## src/rtl/pc_unit.sv

```systemverilog
// -----------------------------------------------------------------------------
// pc_unit - program-counter stage for the pipelined core.
//
// Holds the fetch address, generates the sequential next address, and applies
// branch/jump and exception redirects. A redirect that arrives while the stage
// is stalled is parked and issued when enable returns high.
// All state updates occur on the falling edge of clk. Reset is synchronous,
// active-high, sampled on that same falling edge.
//
// Optional feature macro: PC_ALIGN_TRAP_EN
//   undefined : low log2(INC) bits of a redirect target are masked to zero,
//               misalign is tied low.
//   defined   : a misaligned target is not taken; pc_out loads EXC_VECTOR and
//               misalign pulses for one cycle at the edge it would have loaded.
//
// Ports:
//   clk              in   clock (falling-edge active)
//   rst              in   synchronous active-high reset
//   enable           in   1 = advance, 0 = stall
//   redirect_valid   in   branch/jump taken this cycle
//   redirect_addr    in   branch/jump target [WIDTH]
//   exc_valid        in   exception, forces EXC_VECTOR
//   pc_out           out  current fetch address (registered) [WIDTH]
//   pc_plus          out  pc_out + INC, combinational, modulo 2^WIDTH [WIDTH]
//   pc_valid         out  pc_out is a valid fetch address
//   redirect_pending out  a redirect captured during a stall awaits issue
//   misalign         out  one-cycle pulse on trapped misaligned target
// -----------------------------------------------------------------------------
module pc_unit #(
   parameter int unsigned      WIDTH        = 32,
   parameter logic [WIDTH-1:0] RESET_VECTOR = '0,
   parameter logic [WIDTH-1:0] EXC_VECTOR   = WIDTH'(32'h80),
   parameter int unsigned      INC          = 4
) (
   input  logic             clk,
   input  logic             rst,
   input  logic             enable,
   input  logic             redirect_valid,
   input  logic [WIDTH-1:0] redirect_addr,
   input  logic             exc_valid,
   output logic [WIDTH-1:0] pc_out,
   output logic [WIDTH-1:0] pc_plus,
   output logic             pc_valid,
   output logic             redirect_pending,
   output logic             misalign
);

   // INC is a power of two, so INC-1 selects exactly the alignment bits.
   localparam logic [WIDTH-1:0] LOW_MASK = WIDTH'(INC - 1);
   localparam logic [WIDTH-1:0] STEP     = WIDTH'(INC);

   localparam logic [1:0] S_BOOT  = 2'd0;
   localparam logic [1:0] S_RUN   = 2'd1;
   localparam logic [1:0] S_STALL = 2'd2;

   logic [1:0]       r_state,      w_state_nxt;
   logic [WIDTH-1:0] r_pc,         w_pc_nxt;
   logic [WIDTH-1:0] r_pend_addr,  w_pend_addr_nxt;
   logic             r_pend_valid, w_pend_valid_nxt;
   logic             r_pc_valid,   w_pc_valid_nxt;
   logic [WIDTH-1:0] w_target;

   // A live redirect always beats a parked one.
   assign w_target = redirect_valid ? redirect_addr : r_pend_addr;

`ifdef PC_ALIGN_TRAP_EN
   logic r_misalign, w_misalign_nxt;
   logic w_target_bad;

   assign w_target_bad = |(w_target & LOW_MASK);
`endif

   // Next-state and next-value logic.
   always_comb begin
      w_state_nxt      = r_state;
      w_pc_nxt         = r_pc;
      w_pend_addr_nxt  = r_pend_addr;
      w_pend_valid_nxt = r_pend_valid;
      w_pc_valid_nxt   = r_pc_valid;
`ifdef PC_ALIGN_TRAP_EN
      w_misalign_nxt   = 1'b0;
`endif
      case (r_state)
         // First edge out of reset: fetch RESET_VECTOR, ignore all requests.
         S_BOOT: begin
            w_pc_valid_nxt = 1'b1;
            w_state_nxt    = S_RUN;
         end
         default: begin
            if (exc_valid) begin
               w_pc_nxt         = EXC_VECTOR;
               w_pend_valid_nxt = 1'b0;
               w_state_nxt      = S_RUN;
            end else if (!enable) begin
               w_state_nxt = S_STALL;
               if (redirect_valid) begin
                  w_pend_addr_nxt  = redirect_addr;
                  w_pend_valid_nxt = 1'b1;
               end
            end else begin
               w_state_nxt = S_RUN;
               if (redirect_valid || r_pend_valid) begin
                  w_pend_valid_nxt = 1'b0;
`ifdef PC_ALIGN_TRAP_EN
                  if (w_target_bad) begin
                     w_pc_nxt       = EXC_VECTOR;
                     w_misalign_nxt = 1'b1;
                  end else begin
                     w_pc_nxt = w_target;
                  end
`else
                  w_pc_nxt = w_target & ~LOW_MASK;
`endif
               end else begin
                  w_pc_nxt = r_pc + STEP;
               end
            end
         end
      endcase
   end

   // State registers, falling-edge with synchronous reset.
   always_ff @(negedge clk) begin
      if (rst) begin
         r_state      <= S_BOOT;
         r_pc         <= RESET_VECTOR;
         r_pend_addr  <= '0;
         r_pend_valid <= 1'b0;
         r_pc_valid   <= 1'b0;
      end else begin
         r_state      <= w_state_nxt;
         r_pc         <= w_pc_nxt;
         r_pend_addr  <= w_pend_addr_nxt;
         r_pend_valid <= w_pend_valid_nxt;
         r_pc_valid   <= w_pc_valid_nxt;
      end
   end

`ifdef PC_ALIGN_TRAP_EN
   // Trap pulse register.
   always_ff @(negedge clk) begin
      if (rst) begin
         r_misalign <= 1'b0;
      end else begin
         r_misalign <= w_misalign_nxt;
      end
   end

   assign misalign = r_misalign;
`else
   assign misalign = 1'b0;
`endif

   assign pc_out           = r_pc;
   assign pc_plus          = r_pc + STEP;
   assign pc_valid         = r_pc_valid;
   assign redirect_pending = r_pend_valid;

endmodule

```

## config.mk

```make
export PLATFORM = ihp-sg13g2
export DESIGN_NAME = pc_unit
export DESIGN_NICKNAME = d
export VERILOG_FILES = /design/src/rtl/pc_unit.sv
export SDC_FILE = /design/constraint.sdc
export NUM_CORES = 1
export LEC_CHECK = 0
export BUFFER_PORTS_ARGS = -buffer_cell sg13g2_buf_2
export CORE_MARGIN = 30
export CORE_UTILIZATION = 45
export DETAILED_ROUTE_END_ITERATION = 10
export HOLD_SLACK_MARGIN = 0.08
export PLACE_DENSITY = 0.77
export SLEW_MARGIN = 40
export SYNTH_ARGS = -nofsm -noshare
export SYNTH_HDL_FRONTEND = slang
export SYNTH_SLANG_ARGS = --single-unit
```

## constraint.sdc

```tcl
create_clock -name clk -period 4.82 [get_ports clk]
set_clock_uncertainty 0.15 [all_clocks]
set_input_delay 0.964 -clock clk [delete_from_list [all_inputs] [get_ports clk]]
set_output_delay 0.964 -clock clk [all_outputs]
set_load 0.01 [all_outputs]
```

Yosys cells after proc, flatten, opt, wreduce, memory -nomap -nowiden
Index checks and enable logic that the tools add are counted.
{ "totals": {"elab_cells": 32, "ff_bits": 68, "input_bits": 37} }
{ "op_classes": {"add_sub_neg": 1, "muxes": 11, "bitwise": 3, "eq_ne": 1, "reduce_logical": 9} }
{ "op_table": {"columns": ["cell", "count"], "rows": [
  ["$mux W32", 4],
  ["$add A32 B3 Y32 const B", 1],
  ["$mux W1", 6],
  ["$reduce_and A3 Y1", 2],
  ["$reduce_and A4 Y1", 1],
  ["$ne A3 B1 Y1 const B", 1],
  ["$not A1 Y1", 3],
  ["$reduce_bool A3 Y1", 1],
  ["$reduce_or A3 Y1", 1],
  ["$logic_not A2 Y1", 1],
  ["$mux W2", 1],
  ["$reduce_and A2 Y1", 1],
  ["$reduce_bool A2 Y1", 1],
  ["$logic_or A1 B1 Y1", 1]
]} }

Depth between registers and ports, before layout
Gate-level depths: netlist (run 1).
{ "logic_depth": {"word_depth": 4, "mapped_depth": 9, "ltp_nobuf": 5} }

==> impl_summary.txt, run 1 <==
----------------------------------------------------
[Worst setup path]
  Category of the worst setup path launch point ... flop
  Count of buffering cells on the critical path with inverters included ... 3
  Delay-heaviest family, CP ... simple AND/OR/NAND/NOR gates
  Most frequent cell on the critical path ... sg13g2_buf_2
  Register-to-register setup slack ... 3020 ps
  Critical path capture point type ... primary output
  Largest fanout on the critical path ... 7
  Type of the worst setup path ... flop to primary output
  Library cell contributing the largest single delay on the critical path ... sg13g2_nor4_2
  Ordered cell list for the critical path ... nand3_1 > nor4_2 > buf_2 > buf_8 > nand4_1 > xnor2_1 > buf_2
  Worst EP arrival ... 3970 ps
  Largest incremental delay on the critical path ... 240 ps
  Worst path required time ... 3710 ps

[Synthesis]
  Mux contribution to synthesized area ... 5.24%
  Sequential fraction of the synthesis area ... 41.2%
  Flop and latch count out of synthesis ... 64
  Post-synth cell types ... 34
  Warnings from Yosys ... 1
  Basic-gate share of the synthesized area counting and, or, nand and nor cells ... 25.6%
  Complex-gate fraction of the synthesized area ... 14.7%
  Xor/xnor cell area share of the yosys netlist ... 5.53%
  Count of mapped cells out of synthesis ... 525
  Leading post-synthesis cells by cell area ... sg13g2_dfrbpq_1, sg13g2_nand2_1, sg13g2_a21oi_1
  Share of the synthesized area in the top cell type ... 41.2%
  Mapped Avg Cell Area ... 14.5 sq um
  Main combinational cell family by area after synthesis ... simple AND/OR/NAND/NOR gates
  Biggest area consumer among synthesized cells ... sg13g2_dfrbpq_1
  Post-synth design cell area ... 0.00761 sq mm

[Power]
  Static leakage ... 451 nW
  Worst supply voltage drop on vdd ... 1.93 mV
  P per Cell Area ... 133 mW/mm^2

[GRT]
  Maximum number of pins on one net before global-route repair ... 17
  Overall global routing resource usage ... 7.63%
  Vias in the first global route ... 4,656
  Routing usage on Metal2 ... 19.6%
  Metal4 track demand over resource ... 0.172%
  Number of antenna violations at the first check in global routing ... 0
  Global route overflow ... 0
  Wire length of the first global-routing pass ... 31,200 um
  Metal3 capacity usage during global routing ... 11.6%
  Busiest grt layer ... Metal2

[Detailed routing]
  Vias ... 4,807
  DR DRC count ... 0
  DR iter-0 viols ... 355
  1st-pass router iterations ... 5
  Antenna Violating Nets Remaining ... 0
  DR vias/cell ... 5.74
  Overall routed net length ... 21,100 um
  WL per Instance ... 25.1 um

[STA]
  Remaining max-slew budget at the tightest pin ... 89.0%
  Count of final setup violators ... 24
  Least setup slack across all paths after layout ... -267 ps
  Setup repair after global routing missed its margin ... yes
  Total count of max-transition violations in the final report ... 0
  Number of hold-slack violations in the final timing report ... 0
  Slew @ Worst Pin ... 276 ps
  Max-fanout violation count ... 1
  Fin Setup TNS ... -3620 ps

[Clocking]
  Latest clock arrival within the worst-skew pair ... 330 ps
  Number of hold buffers added after cts ... 0
  Maximum number of buffers from clock root to sink ... 2
  Root buffer cell ... sg13g2_buf_4
  Count of H-tree levels built during CTS ... 4
  Clock transition at the registers of the reported paths ... 30 ps
  TritonCTS clock tree ... built
  CTS buffer count ... 17
  Clk sink count ... 64

[Floorplan]
  Initial standard-cell utilization of the core ... 45.7%
  Die Width ... 190 um
  Site Rows ... 34
  Area of the placeable core ... 0.0167 sq mm
  Well tap count ... 0
  Die height ... 190 um
  Overall die area ... 0.0361 sq mm
  Number of primary I/O pins ... 104

[Placement]
  Final estimated routing congestion in global placement ... 0.511
  HPWL after detailed placement ... 15,900 um
  Total of buffers placed on input and output ports ... 96

[Layout]
  Ratio of cells with drive above 1 in the final layout ... 18.1%
  Final net count ... 877
  Count of antenna diodes in the layout ... 0
  Area Growth Syn to Fin ... 35.9%
  Final core area utilization ... 62.1%

[Run status]
  Outcome ... complete, but fails checks
  Failing checks ... fanout limit, setup timing

[Job]
  Maximum capacitance violations ... 0

[Hold path]
  Worst min-delay path class ... flop to flop

----------------------------------------------------
## per-layer routing
layer / vias to the layer above / wire (um) / part of all wire, %
Metal2: 2113 / 10600 / 50
Metal3: 263 / 8930 / 42
Metal1: 2429 / - / -
Metal4: 2 / 1510 / 7.2
Metal5: - / 3 / 0.014
## power breakdown
| group | switching (mW) | internal [mW] |
|---|---|---|
| clock network | 0.230 | 0.292 |
| logic | 0.0718 | 0.0446 |
| registers | 0.00549 | 0.737 |
## synthesized netlist by cell type
| cell type | instances |
|---|---|
| sg13g2_nand3b_1 | 1 |
| sg13g2_nand4_1 | 19 |
| sg13g2_xnor2_1 | 22 |
| sg13g2_o21ai_1 | 31 |
| sg13g2_nor4_1 | 7 |
| sg13g2_buf_4 | 2 |
| sg13g2_a21oi_1 | 52 |
| sg13g2_or4_1 | 5 |
| sg13g2_a221oi_1 | 5 |
| sg13g2_nand2b_1 | 4 |
| sg13g2_tielo | 1 |
| sg13g2_nor4_2 | 1 |
| sg13g2_and3_1 | 2 |
| sg13g2_buf_8 | 2 |
| sg13g2_a21o_1 | 2 |
| sg13g2_inv_1 | 15 |
| sg13g2_buf_2 | 11 |
| sg13g2_buf_1 | 43 |
| sg13g2_nand3_1 | 24 |
| sg13g2_a22oi_1 | 25 |
| sg13g2_and3_2 | 3 |
| sg13g2_nor3_1 | 17 |
| sg13g2_or3_1 | 3 |
| sg13g2_nand2_1 | 78 |
| sg13g2_nor2b_1 | 11 |
| sg13g2_nor3_2 | 1 |
| sg13g2_xor2_1 | 7 |
| sg13g2_and2_1 | 7 |
| sg13g2_dfrbpq_1 | 64 |
| sg13g2_or2_1 | 7 |
| sg13g2_mux2_1 | 22 |
| sg13g2_and4_1 | 3 |
| sg13g2_nor2_1 | 27 |
| sg13g2_tiehi | 1 |
## flip-flops by register name (all words and copies together), names as in the netlist
| signal | cells |
|---|---|
| pc_out | 30 |
| pc_valid | 1 |
| redirect_pending | 1 |
| r_pend_addr | 30 |
| r_state | 2 |
## final cells by class
class                           instances  area (sq um)
Clock buffer                           17           392
Tie cell                               69           501
Fill cell                             885          6310
Sequential cell                        64          3140
Multi-Input combinational cell        386          3940
Timing Repair Buffer                  224          1940
Clock inverter                         64           348
Inverter                               14          76.2
## cells by family (layout without fill, tap and decap cells)
group / count (synthesis) / after routing
buffers and inverters: 73 / 319
and+or+nand+nor: 220 / 220
xor gates and xnor gates: 29 / 29
muxes: 22 / 22
other: 2 / 69
AOI/OAI and AO/OA: 115 / 115
DFF: 64 / 64
## worst paths after layout
| check | start | to | cells past startpoint |
|---|---|---|---|
| worst min-delay path | r_pend_addr[4]$_SDFFE_NP0P_ | r_pend_addr[4]$_SDFFE_NP0P_ | 2 |
| worst max-delay path | pc_out[6]$_SDFFE_NP0P_ | pc_plus[30] | 7 |
| worst max register to register | pc_out[6]$_SDFFE_NP0P_ | pc_out[28]$_SDFFE_NP0P_ | 12 |
| worst min register to register | r_pend_addr[4]$_SDFFE_NP0P_ | r_pend_addr[4]$_SDFFE_NP0P_ | 2 |
## layout by cell type (no fill, tap or decap), types with 3 or more instances in the layout
cell type,count
sg13g2_nor4_1,5
sg13g2_buf_2,109
sg13g2_tielo,5
sg13g2_and3_2,3
sg13g2_nand4_1,19
sg13g2_nand2b_1,4
sg13g2_xnor2_1,22
sg13g2_nor2b_1,11
sg13g2_or3_1,3
sg13g2_a221oi_1,5
sg13g2_or4_1,5
sg13g2_nor4_2,3
sg13g2_dfrbpq_1,61
sg13g2_nor3_1,16
sg13g2_a21oi_1,52
sg13g2_nand3_1,24
sg13g2_and4_1,3
sg13g2_and2_1,4
sg13g2_o21ai_1,31
sg13g2_buf_4,3
sg13g2_or2_1,7
sg13g2_a22oi_1,25
sg13g2_xor2_1,7
sg13g2_nor2_1,24
sg13g2_buf_1,108
sg13g2_and2_2,3
sg13g2_mux2_1,22
sg13g2_dfrbpq_2,3
sg13g2_nor2_2,3
sg13g2_tiehi,64
sg13g2_nand2_1,76
sg13g2_buf_8,20
sg13g2_inv_1,78
## worst min-delay path, delay by kind of cell (launching register included)
kind / cells / cell delay (ps)
flops: 1 / 170
simple gates: 1 / 30
compound gates: 1 / 50
## through the flow
step           setup slack, ps  cells  total power [mW]  hold WS, ps  cell area (sq um)
6_report                  -267    838              1.38          144              10300
5_1_grt                   -354    838              1.44          162              10300
4_1_cts                   -250    826              1.38          149              10200
3_5_place_dp              5.87    718             0.918          139               9130
3_3_place_gp              12.0    718             0.915          135               9130
2_1_floorplan             92.2    592             0.874          126               8100
## repair_timing
item                                    in CTS  in global routing
cloned                                       0                  0
gates resized for setup                     23                 14
pin swaps                                   11                 10
setup buffers                               28                 15
endpoints found under the setup margin      26                 26
endpoints found under the hold margin        0                  0
No activity file was read; power rests on OpenSTA's default activity.
==> run 2, diff against run 1 <==
Settings changed: ABC_AREA set to 1, PLACE_DENSITY 0.77 to 0.79.
==> run 2 against run 1 <==
Against the previous run: the flow still finishes with violations (fanout limit, setup timing); sequential cell count unchanged; global-route usage down 0.46 points; combinational power increased by 47%; die area is 10% lower; first-iteration DRC count down 39%; via count decreased by 14%; cell count shrank 5.0%; area after synthesis fell by 14%; cell area decreased by 9.7%; critical path depth grew 10; synthesized cell count down 11%; core utilization grew 4.3 points.
==> impl_summary.txt, run 2 <==
----------------------------------------------------
[Run status]
  Outcome ... complete, but fails checks (unchanged)
  Failing checks ... fanout limit, setup timing (unchanged)

[Synthesis]
  Count leader, synth ... sg13g2_nand2_1 (unchanged)
  Most used flip-flop cell after synthesis ... sg13g2_dfrbpq_1 (unchanged)
  Post-synth cell types ... 22 (was 34)
  Count of mapped cells out of synthesis ... 465 (was 525)
  Commonest cells in the netlist ... sg13g2_nand2_1, sg13g2_o21ai_1, sg13g2_inv_1 (was sg13g2_nand2_1, sg13g2_dfrbpq_1, sg13g2_a21oi_1)
  Mapped Avg Cell Area ... 14.0 sq um (was 14.5 sq um)
  Biggest area consumer among synthesized cells ... sg13g2_dfrbpq_1 (unchanged)
  Leading post-synthesis cells by cell area ... sg13g2_dfrbpq_1, sg13g2_o21ai_1, sg13g2_nand2_1 (was sg13g2_dfrbpq_1, sg13g2_nand2_1, sg13g2_a21oi_1)
  Warnings from Yosys ... 1 (unchanged)
  Sequential fraction of the synthesis area ... 48.1% (was 41.2%)
  Flop and latch count out of synthesis ... 64 (unchanged)
  Share of the synthesized area in the top cell type ... 48.1% (was 41.2%)
  Post-synth design cell area ... 0.00652 sq mm (was 0.00761 sq mm)

[Worst setup path]
  Startpoint of the worst-slack reg-to-reg timing path ... pc_out[3]$_SDFFE_NP0P_ (was pc_out[6]$_SDFFE_NP0P_)
  Critical path capture point type ... primary output (unchanged)
  Type of the worst setup path ... flop to primary output (unchanged)
  Worst EP arrival ... 4860 ps (was 3970 ps)
  Largest fanout on the critical path ... 7 (unchanged)
  Worst reg-to-reg path cell count ... 21 (was 12)
  End of the worst register-to-register path ... pc_out[27]$_SDFFE_NP0P_ (was pc_out[28]$_SDFFE_NP0P_)
  Register-to-register setup slack ... 2180 ps (was 3020 ps)
  Worst path required time ... 3710 ps (about the same)
  Category of the worst setup path launch point ... flop (unchanged)

[Layout]
  Area Growth Syn to Fin ... 43.3% (was 35.9%)
  Non-filler cells, final ... 796 (was 838)
  Count of antenna diodes in the layout ... 0 (unchanged)
  Most frequent cells in the layout ... sg13g2_inv_1, sg13g2_buf_1, sg13g2_buf_2, sg13g2_nand2_1, sg13g2_o21ai_1 (was sg13g2_buf_2, sg13g2_buf_1, sg13g2_inv_1, sg13g2_nand2_1, sg13g2_tiehi)
  Leading cell type in the layout, fill and taps excluded ... sg13g2_inv_1 (was sg13g2_buf_2)
  Final core area utilization ... 66.4% (was 62.1%)
  Final net count ... 835 (was 877)
  Ratio of cells with drive above 1 in the final layout ... 17.5% (was 18.1%)

[Detailed routing]
  WL per Instance ... 22.4 um (was 25.1 um)
  Wire length on Metal2 ... 9640 um (was 10,600 um)
  1st-pass router iterations ... 4 (was 5)
  Total Metal4 wirelength after detailed routing ... 675 um (was 1510 um)
  Vias ... 4,110 (was 4,807)
  DR DRC count ... 0 (unchanged)
  Antenna Violating Nets Remaining ... 0 (unchanged)
  DR iter-0 viols ... 217 (was 355)
  DR vias/cell ... 5.16 (was 5.74)
  Overall routed net length ... 17,800 um (was 21,100 um)
  Metal3 layer wire length in the routed design ... 7470 um (was 8930 um)

[Floorplan]
  Die height ... 180 um (was 190 um)
  Site Rows ... 31 (was 34)
  Overall die area ... 0.0325 sq mm (was 0.0361 sq mm)
  Area of the placeable core ... 0.0141 sq mm (was 0.0167 sq mm)
  Die Width ... 180 um (was 190 um)
  Initial standard-cell utilization of the core ... 46.3% (was 45.7%)
  Number of primary I/O pins ... 104 (unchanged)
  Well tap count ... 0 (unchanged)

[STA]
  Max-fanout violation count ... 1 (unchanged)
  Worst hold slack ... 156 ps (was 144 ps)
  Setup repair after global routing missed its margin ... yes (unchanged)
  Slew @ Worst Pin ... 284 ps (was 276 ps)
  Remaining max-slew budget at the tightest pin ... 88.7% (was 89.0%)
  Total count of max-transition violations in the final report ... 0 (unchanged)
  Least setup slack across all paths after layout ... -1150 ps (was -267 ps)
  Count of final setup violators ... 22 (was 24)
  Number of hold-slack violations in the final timing report ... 0 (unchanged)

[GRT]
  Vias in the first global route ... 4,016 (was 4,656)
  Global route overflow ... 0 (unchanged)
  Maximum number of pins on one net before global-route repair ... 17 (unchanged)
  Overall global routing resource usage ... 7.17% (was 7.63%)
  Wire length of the first global-routing pass ... 26,900 um (was 31,200 um)
  Number of antenna violations at the first check in global routing ... 0 (unchanged)

[Clocking]
  CTS buffer count ... 17 (unchanged)
  Clock transition at the registers of the reported paths ... 20 ps (was 30 ps)
  Maximum number of buffers from clock root to sink ... 2 (unchanged)
  Root buffer cell ... sg13g2_buf_4 (unchanged)
  Latest clock arrival within the worst-skew pair ... 320 ps (was 330 ps)
  Clk sink count ... 64 (unchanged)
  TritonCTS clock tree ... built (unchanged)
  Count of H-tree levels built during CTS ... 4 (unchanged)

[Power]
  Static leakage ... 343 nW (was 451 nW)
  Internal power ... 1.11 mW (was 1.07 mW)
  Switching share of total power ... 23.1% (was 22.3%)
  Power share of the combinational group ... 11.7% (was 8.4%)
  P per Cell Area ... 155 mW/mm^2 (was 133 mW/mm^2)
  Worst supply voltage drop on vdd ... 2.66 mV (was 1.93 mV)
  Sequential cell fraction of total power ... 52.9% (was 53.8%)
  Total power draw ... 1.45 mW (was 1.38 mW)
  Power share of the clock group ... 35.3% (was 37.8%)
  NetSw ... 0.334 mW (was 0.307 mW)

[Placement]
  Final estimated routing congestion in global placement ... 0.536 (was 0.511)
  Dpl ws ... -850 ps (was 5.87 ps)
  Total instance count after detailed placement ... 694 (was 718)
  Total of buffers placed on input and output ports ... 96 (unchanged)
  HPWL after detailed placement ... 14,200 um (was 15,900 um)

[Hold path]
  Hold Path Stages ... 2 (unchanged)
  Capture endpoint of the worst hold path ... r_pend_addr[12]$_SDFFE_NP0P_ (was r_pend_addr[4]$_SDFFE_NP0P_)
  Hold Startpoint ... r_pend_addr[12]$_SDFFE_NP0P_ (was r_pend_addr[4]$_SDFFE_NP0P_)
  Worst min-delay path class ... flop to flop (unchanged)

[Job]
  Maximum capacitance violations ... 0 (unchanged)

----------------------------------------------------
[run 2: final cells by class]
| class | count | area, sq um |
|---|---|---|
| inverter | 66 | 363 |
| sequential | 64 | 3140 |
| timing repair buffer | 216 | 1810 |
| fill | 745 | 4720 |
| multi-input combinational | 300 | 2790 |
| clock buffer | 17 | 392 |
| tie | 69 | 501 |
| clock inverter | 64 | 348 |
[run 2: layer usage]
metal | share of wire [%] | track usage, %
Metal5 | 0.36 | 0
Metal4 | 3.8 | 0
Metal3 | 42 | 10.7
Metal2 | 54 | 18.8
[run 2: how the worst max path moves through the flow]
stage | startpoint | endpoint | slack [ps] | cells past startpoint
floorplan | pc_out[2]$_SDFFE_NP0P_ | pc_plus[31] | -950 | 13
CTS | pc_out[3]$_SDFFE_NP0P_ | pc_plus[31] | -1060 | 17
detailed placement | pc_out[4]$_SDFFE_NP0P_ | pc_plus[31] | -850 | 14
global placement | pc_out[4]$_SDFFE_NP0P_ | pc_plus[31] | -710 | 14
finish | pc_out[3]$_SDFFE_NP0P_ | pc_plus[31] | -1150 | 17
global route | pc_out[3]$_SDFFE_NP0P_ | pc_plus[31] | -1420 | 17
[run 2: critical path: stages, from the launching register on]
cell,delay (ps)
sg13g2_dfrbpq_2,180
sg13g2_nand2_2,60
sg13g2_nor3_2,90
sg13g2_nand4_1,110
sg13g2_buf_2,110
sg13g2_nor3_2,90
sg13g2_nand4_1,120
sg13g2_buf_2,120
sg13g2_nor3_2,80
sg13g2_nand4_1,170
sg13g2_nor3_2,150
sg13g2_nand4_1,190
sg13g2_nor3_2,120
sg13g2_buf_8,110
sg13g2_nand3_1,120
sg13g2_nand2b_1,90
sg13g2_and2_1,100
sg13g2_buf_2,90
[run 2: cell families after synthesis]
group	count (synthesis)	synth area share (%)
AO/OA/AOI/OAI	145	21.7
XOR/XNOR	17	3.79
buffers and inverters	99	9.19
flip-flops	64	48.1
other	2	0.223
AND/OR/NAND/NOR	138	17.0
[run 2: repair_timing]
action | in CTS | in global routing
hold buffers | 0 | 0
resized for setup | 5 | 9
setup buffers | 14 | 11
pin swaps | 6 | 12
endpoints found under the setup margin | 23 | 25
[run 2: metrics by stage]
| stage | cell area (sq um) | TNS [ps] |
|---|---|---|
| after floorplan | 7010 | -8370 |
| after global placement | 8370 | -6690 |
| after detailed placement | 8370 | -8570 |
| after CTS | 9230 | -13180 |
| after global routing | 9340 | -19010 |
| final | 9340 | -14710 |
[run 2: power groups by stage]
stage	clock network [mW]	logic (mW)	registers, mW
global placement	0.0575	0.161	0.769
global route	0.557	0.190	0.767
floorplan	0.0575	0.0777	0.775
CTS	0.514	0.168	0.765
finish	0.511	0.170	0.765
detailed placement	0.0575	0.165	0.770
==> run 3, diff against run 2 <==
Settings changed: GPL_ROUTABILITY_DRIVEN set to 0, RECOVER_POWER set to 25.
==> run 3 against run 2 <==
Against the previous run: the run still ends with fanout limit, setup timing unresolved; worst setup slack gained 13 ps; global-route usage is the same; combinational power is essentially flat; die area is the same; critical endpoint unchanged; largest power group unchanged.
==> impl_summary.txt, run 3 (same netlist as run 2, synthesis figures left out) <==
----------------------------------------------------
[Detailed routing]
  1st-pass router iterations ... 4 (unchanged)
  WL per Instance ... 22.3 um (was 22.4 um)
  DR iter-0 viols ... 207 (was 217)
  DR vias/cell ... 5.16 (unchanged)
  Antenna Violating Nets Remaining ... 0 (unchanged)
  Metal3 layer wire length in the routed design ... 7440 um (was 7470 um)
  DR DRC count ... 0 (unchanged)
  Wire length on Metal2 ... 9700 um (was 9640 um)
  Total Metal4 wirelength after detailed routing ... 644 um (was 675 um)
  Vias ... 4,110 (unchanged)
  Overall routed net length ... 17,800 um (about the same)

[Clocking]
  Latest clock arrival within the worst-skew pair ... 330 ps (was 320 ps)
  Root buffer cell ... sg13g2_buf_4 (unchanged)
  Count of H-tree levels built during CTS ... 4 (unchanged)
  Maximum number of buffers from clock root to sink ... 2 (unchanged)
  Clk sink count ... 64 (unchanged)
  TritonCTS clock tree ... built (unchanged)
  Clock transition at the registers of the reported paths ... 20 ps (about the same)
  CTS buffer count ... 17 (unchanged)

[Layout]
  Most frequent cells in the layout ... sg13g2_buf_1, sg13g2_inv_1, sg13g2_nand2_1, sg13g2_buf_2, sg13g2_o21ai_1 (was sg13g2_inv_1, sg13g2_buf_1, sg13g2_buf_2, sg13g2_nand2_1, sg13g2_o21ai_1)
  Final net count ... 835 (unchanged)
  Area Growth Syn to Fin ... 42.8% (was 43.3%)
  Ratio of cells with drive above 1 in the final layout ... 15.1% (was 17.5%)
  Filler cell count ... 755 (was 745)
  Leading cell type in the layout, fill and taps excluded ... sg13g2_buf_1 (was sg13g2_inv_1)
  Count of antenna diodes in the layout ... 0 (unchanged)

[Worst setup path]
  Delay-heaviest family, CP ... simple AND/OR/NAND/NOR gates (unchanged)
  Type of the worst setup path ... flop to primary output (unchanged)
  Worst path required time ... 3710 ps (about the same)
  Worst EP arrival ... 4840 ps (was 4860 ps)
  Ordered cell list for the critical path ... nand2_2 > nor3_2 > nand4_1 > buf_2 > nor3_2 > nand4_1 > buf_2 > nor3_2 > nand4_1 > nor3_2 > nand4_1 > nor3_2 > buf_8 > nand3_1 > nand2b_1 > and2_1 > buf_2 (unchanged)
  Largest incremental delay on the critical path ... 190 ps (about the same)
  Most frequent cell on the critical path ... sg13g2_nor3_2 (unchanged)
  Critical path capture point type ... primary output (unchanged)
  Category of the worst setup path launch point ... flop (unchanged)
  Count of buffering cells on the critical path with inverters included ... 4 (unchanged)
  Library cell contributing the largest single delay on the critical path ... sg13g2_nand4_1 (unchanged)
  Largest fanout on the critical path ... 7 (unchanged)

[Floorplan]
  Site Rows ... 31 (unchanged)
  Overall die area ... 0.0325 sq mm (unchanged)
  Die Width ... 180 um (unchanged)
  Die height ... 180 um (unchanged)
  Area of the placeable core ... 0.0141 sq mm (unchanged)
  Initial standard-cell utilization of the core ... 46.3% (unchanged)
  Number of primary I/O pins ... 104 (unchanged)
  Well tap count ... 0 (unchanged)

[Hold path]
  Worst min-delay path class ... flop to flop (unchanged)

[Power]
  P per Cell Area ... 155 mW/mm^2 (about the same)
  Worst supply voltage drop on vdd ... 2.67 mV (was 2.66 mV)
  Power share of the combinational group ... 11.6% (was 11.7%)
  NetSw ... 0.335 mW (was 0.334 mW)
  Static leakage ... 342 nW (was 343 nW)
  Sequential cell fraction of total power ... 52.9% (about the same)
  Switching share of total power ... 23.2% (was 23.1%)
  Internal power ... 1.11 mW (about the same)
  Power share of the clock group ... 35.4% (was 35.3%)

[Run status]
  Failing checks ... fanout limit, setup timing (unchanged)
  Outcome ... complete, but fails checks (unchanged)

[GRT]
  Overall global routing resource usage ... 7.17% (unchanged)
  Number of antenna violations at the first check in global routing ... 0 (unchanged)
  Wire length of the first global-routing pass ... 26,900 um (unchanged)
  Global route overflow ... 0 (unchanged)
  Vias in the first global route ... 4,016 (unchanged)
  Maximum number of pins on one net before global-route repair ... 17 (unchanged)

[Placement]
  Total of buffers placed on input and output ports ... 96 (unchanged)
  Dpl ws ... -850 ps (unchanged)
  HPWL after detailed placement ... 14,200 um (unchanged)

[Job]
  Maximum capacitance violations ... 0 (unchanged)

[STA]
  Count of final setup violators ... 22 (unchanged)
  Number of hold-slack violations in the final timing report ... 0 (unchanged)
  Setup repair after global routing missed its margin ... yes (unchanged)
  Max-fanout violation count ... 1 (unchanged)
  Least setup slack across all paths after layout ... -1140 ps (was -1150 ps)
  Remaining max-slew budget at the tightest pin ... 86.1% (was 88.7%)
  Slew @ Worst Pin ... 349 ps (was 284 ps)
  Fin Setup TNS ... -14,590 ps (was -14,710 ps)
  Total count of max-transition violations in the final report ... 0 (unchanged)

----------------------------------------------------
==> run 3: routing by layer <==
metal | global-route usage (%) | vias to the layer above | part of all wire (%)
Metal3 | 10.7 | 131 | 42
Metal5 | 0 | - | 0
Metal4 | 0 | 0 | 3.6
Metal2 | 18.8 | 1791 | 55
Metal1 | - | 2188 | -
==> run 3: cell type report <==
class	count	area, sq um	area share [%]
tie	69	501	5.38
clock inverter	64	348	3.74
clock buffer	17	392	4.21
sequential	64	3140	33.8
timing repair buffer	216	1770	19.0
multi-input combinational	300	2790	30.0
inverter	66	363	3.90
==> run 3: tightest hold or removal path: cells and delay by family (launching register included) <==
kind | cells | cell delay [ps]
AO/OA/AOI/OAI | 1 | 60
buffers and inverters | 1 | 50
flip-flops | 1 | 160
==> run 3: path summary, 6_finish.rpt <==
kind	start	cells after the start	slack [ps]	end
worst min-delay path	r_pend_addr[12]$_SDFFE_NP0P_	2	160	r_pend_addr[12]$_SDFFE_NP0P_
worst min register to register	r_pend_addr[12]$_SDFFE_NP0P_	2	160	r_pend_addr[12]$_SDFFE_NP0P_
worst max register to register	pc_out[3]$_SDFFE_NP0P_	21	2190	pc_out[27]$_SDFFE_NP0P_
worst max-delay path	pc_out[3]$_SDFFE_NP0P_	17	-1140	pc_plus[31]
==> run 3: repair_timing <==
item | in CTS | in global routing
resized for setup | 5 | 9
pin swaps | 6 | 12
hold buffers | 0 | 0
setup buffers | 14 | 11
endpoints found under the setup margin | 23 | 25
==> run 3: power groups by stage <==
stage,clock (mW),combinational (mW),sequential (mW)
2_1_floorplan,0.0575,0.0777,0.775
3_3_place_gp,0.0575,0.161,0.769
3_5_place_dp,0.0575,0.165,0.770
4_1_cts,0.514,0.168,0.765
5_1_grt,0.557,0.187,0.766
6_report,0.512,0.168,0.765
==> run 3: per-stage QoR <==
stage / instances / cell area, sq um / hold slack, ps / power (mW) / utilization (%)
floorplan: 532 / 7010 / 118 / 0.910 / -
detailed placement: 694 / 8370 / 140 / 0.992 / 59.5
CTS: 787 / 9230 / 156 / 1.45 / 65.7
finish: 796 / 9310 / 156 / 1.44 / 66.2
global route: 796 / 9310 / 163 / 1.51 / 66.2
global placement: 694 / 8370 / 133 / 0.987 / 59.5
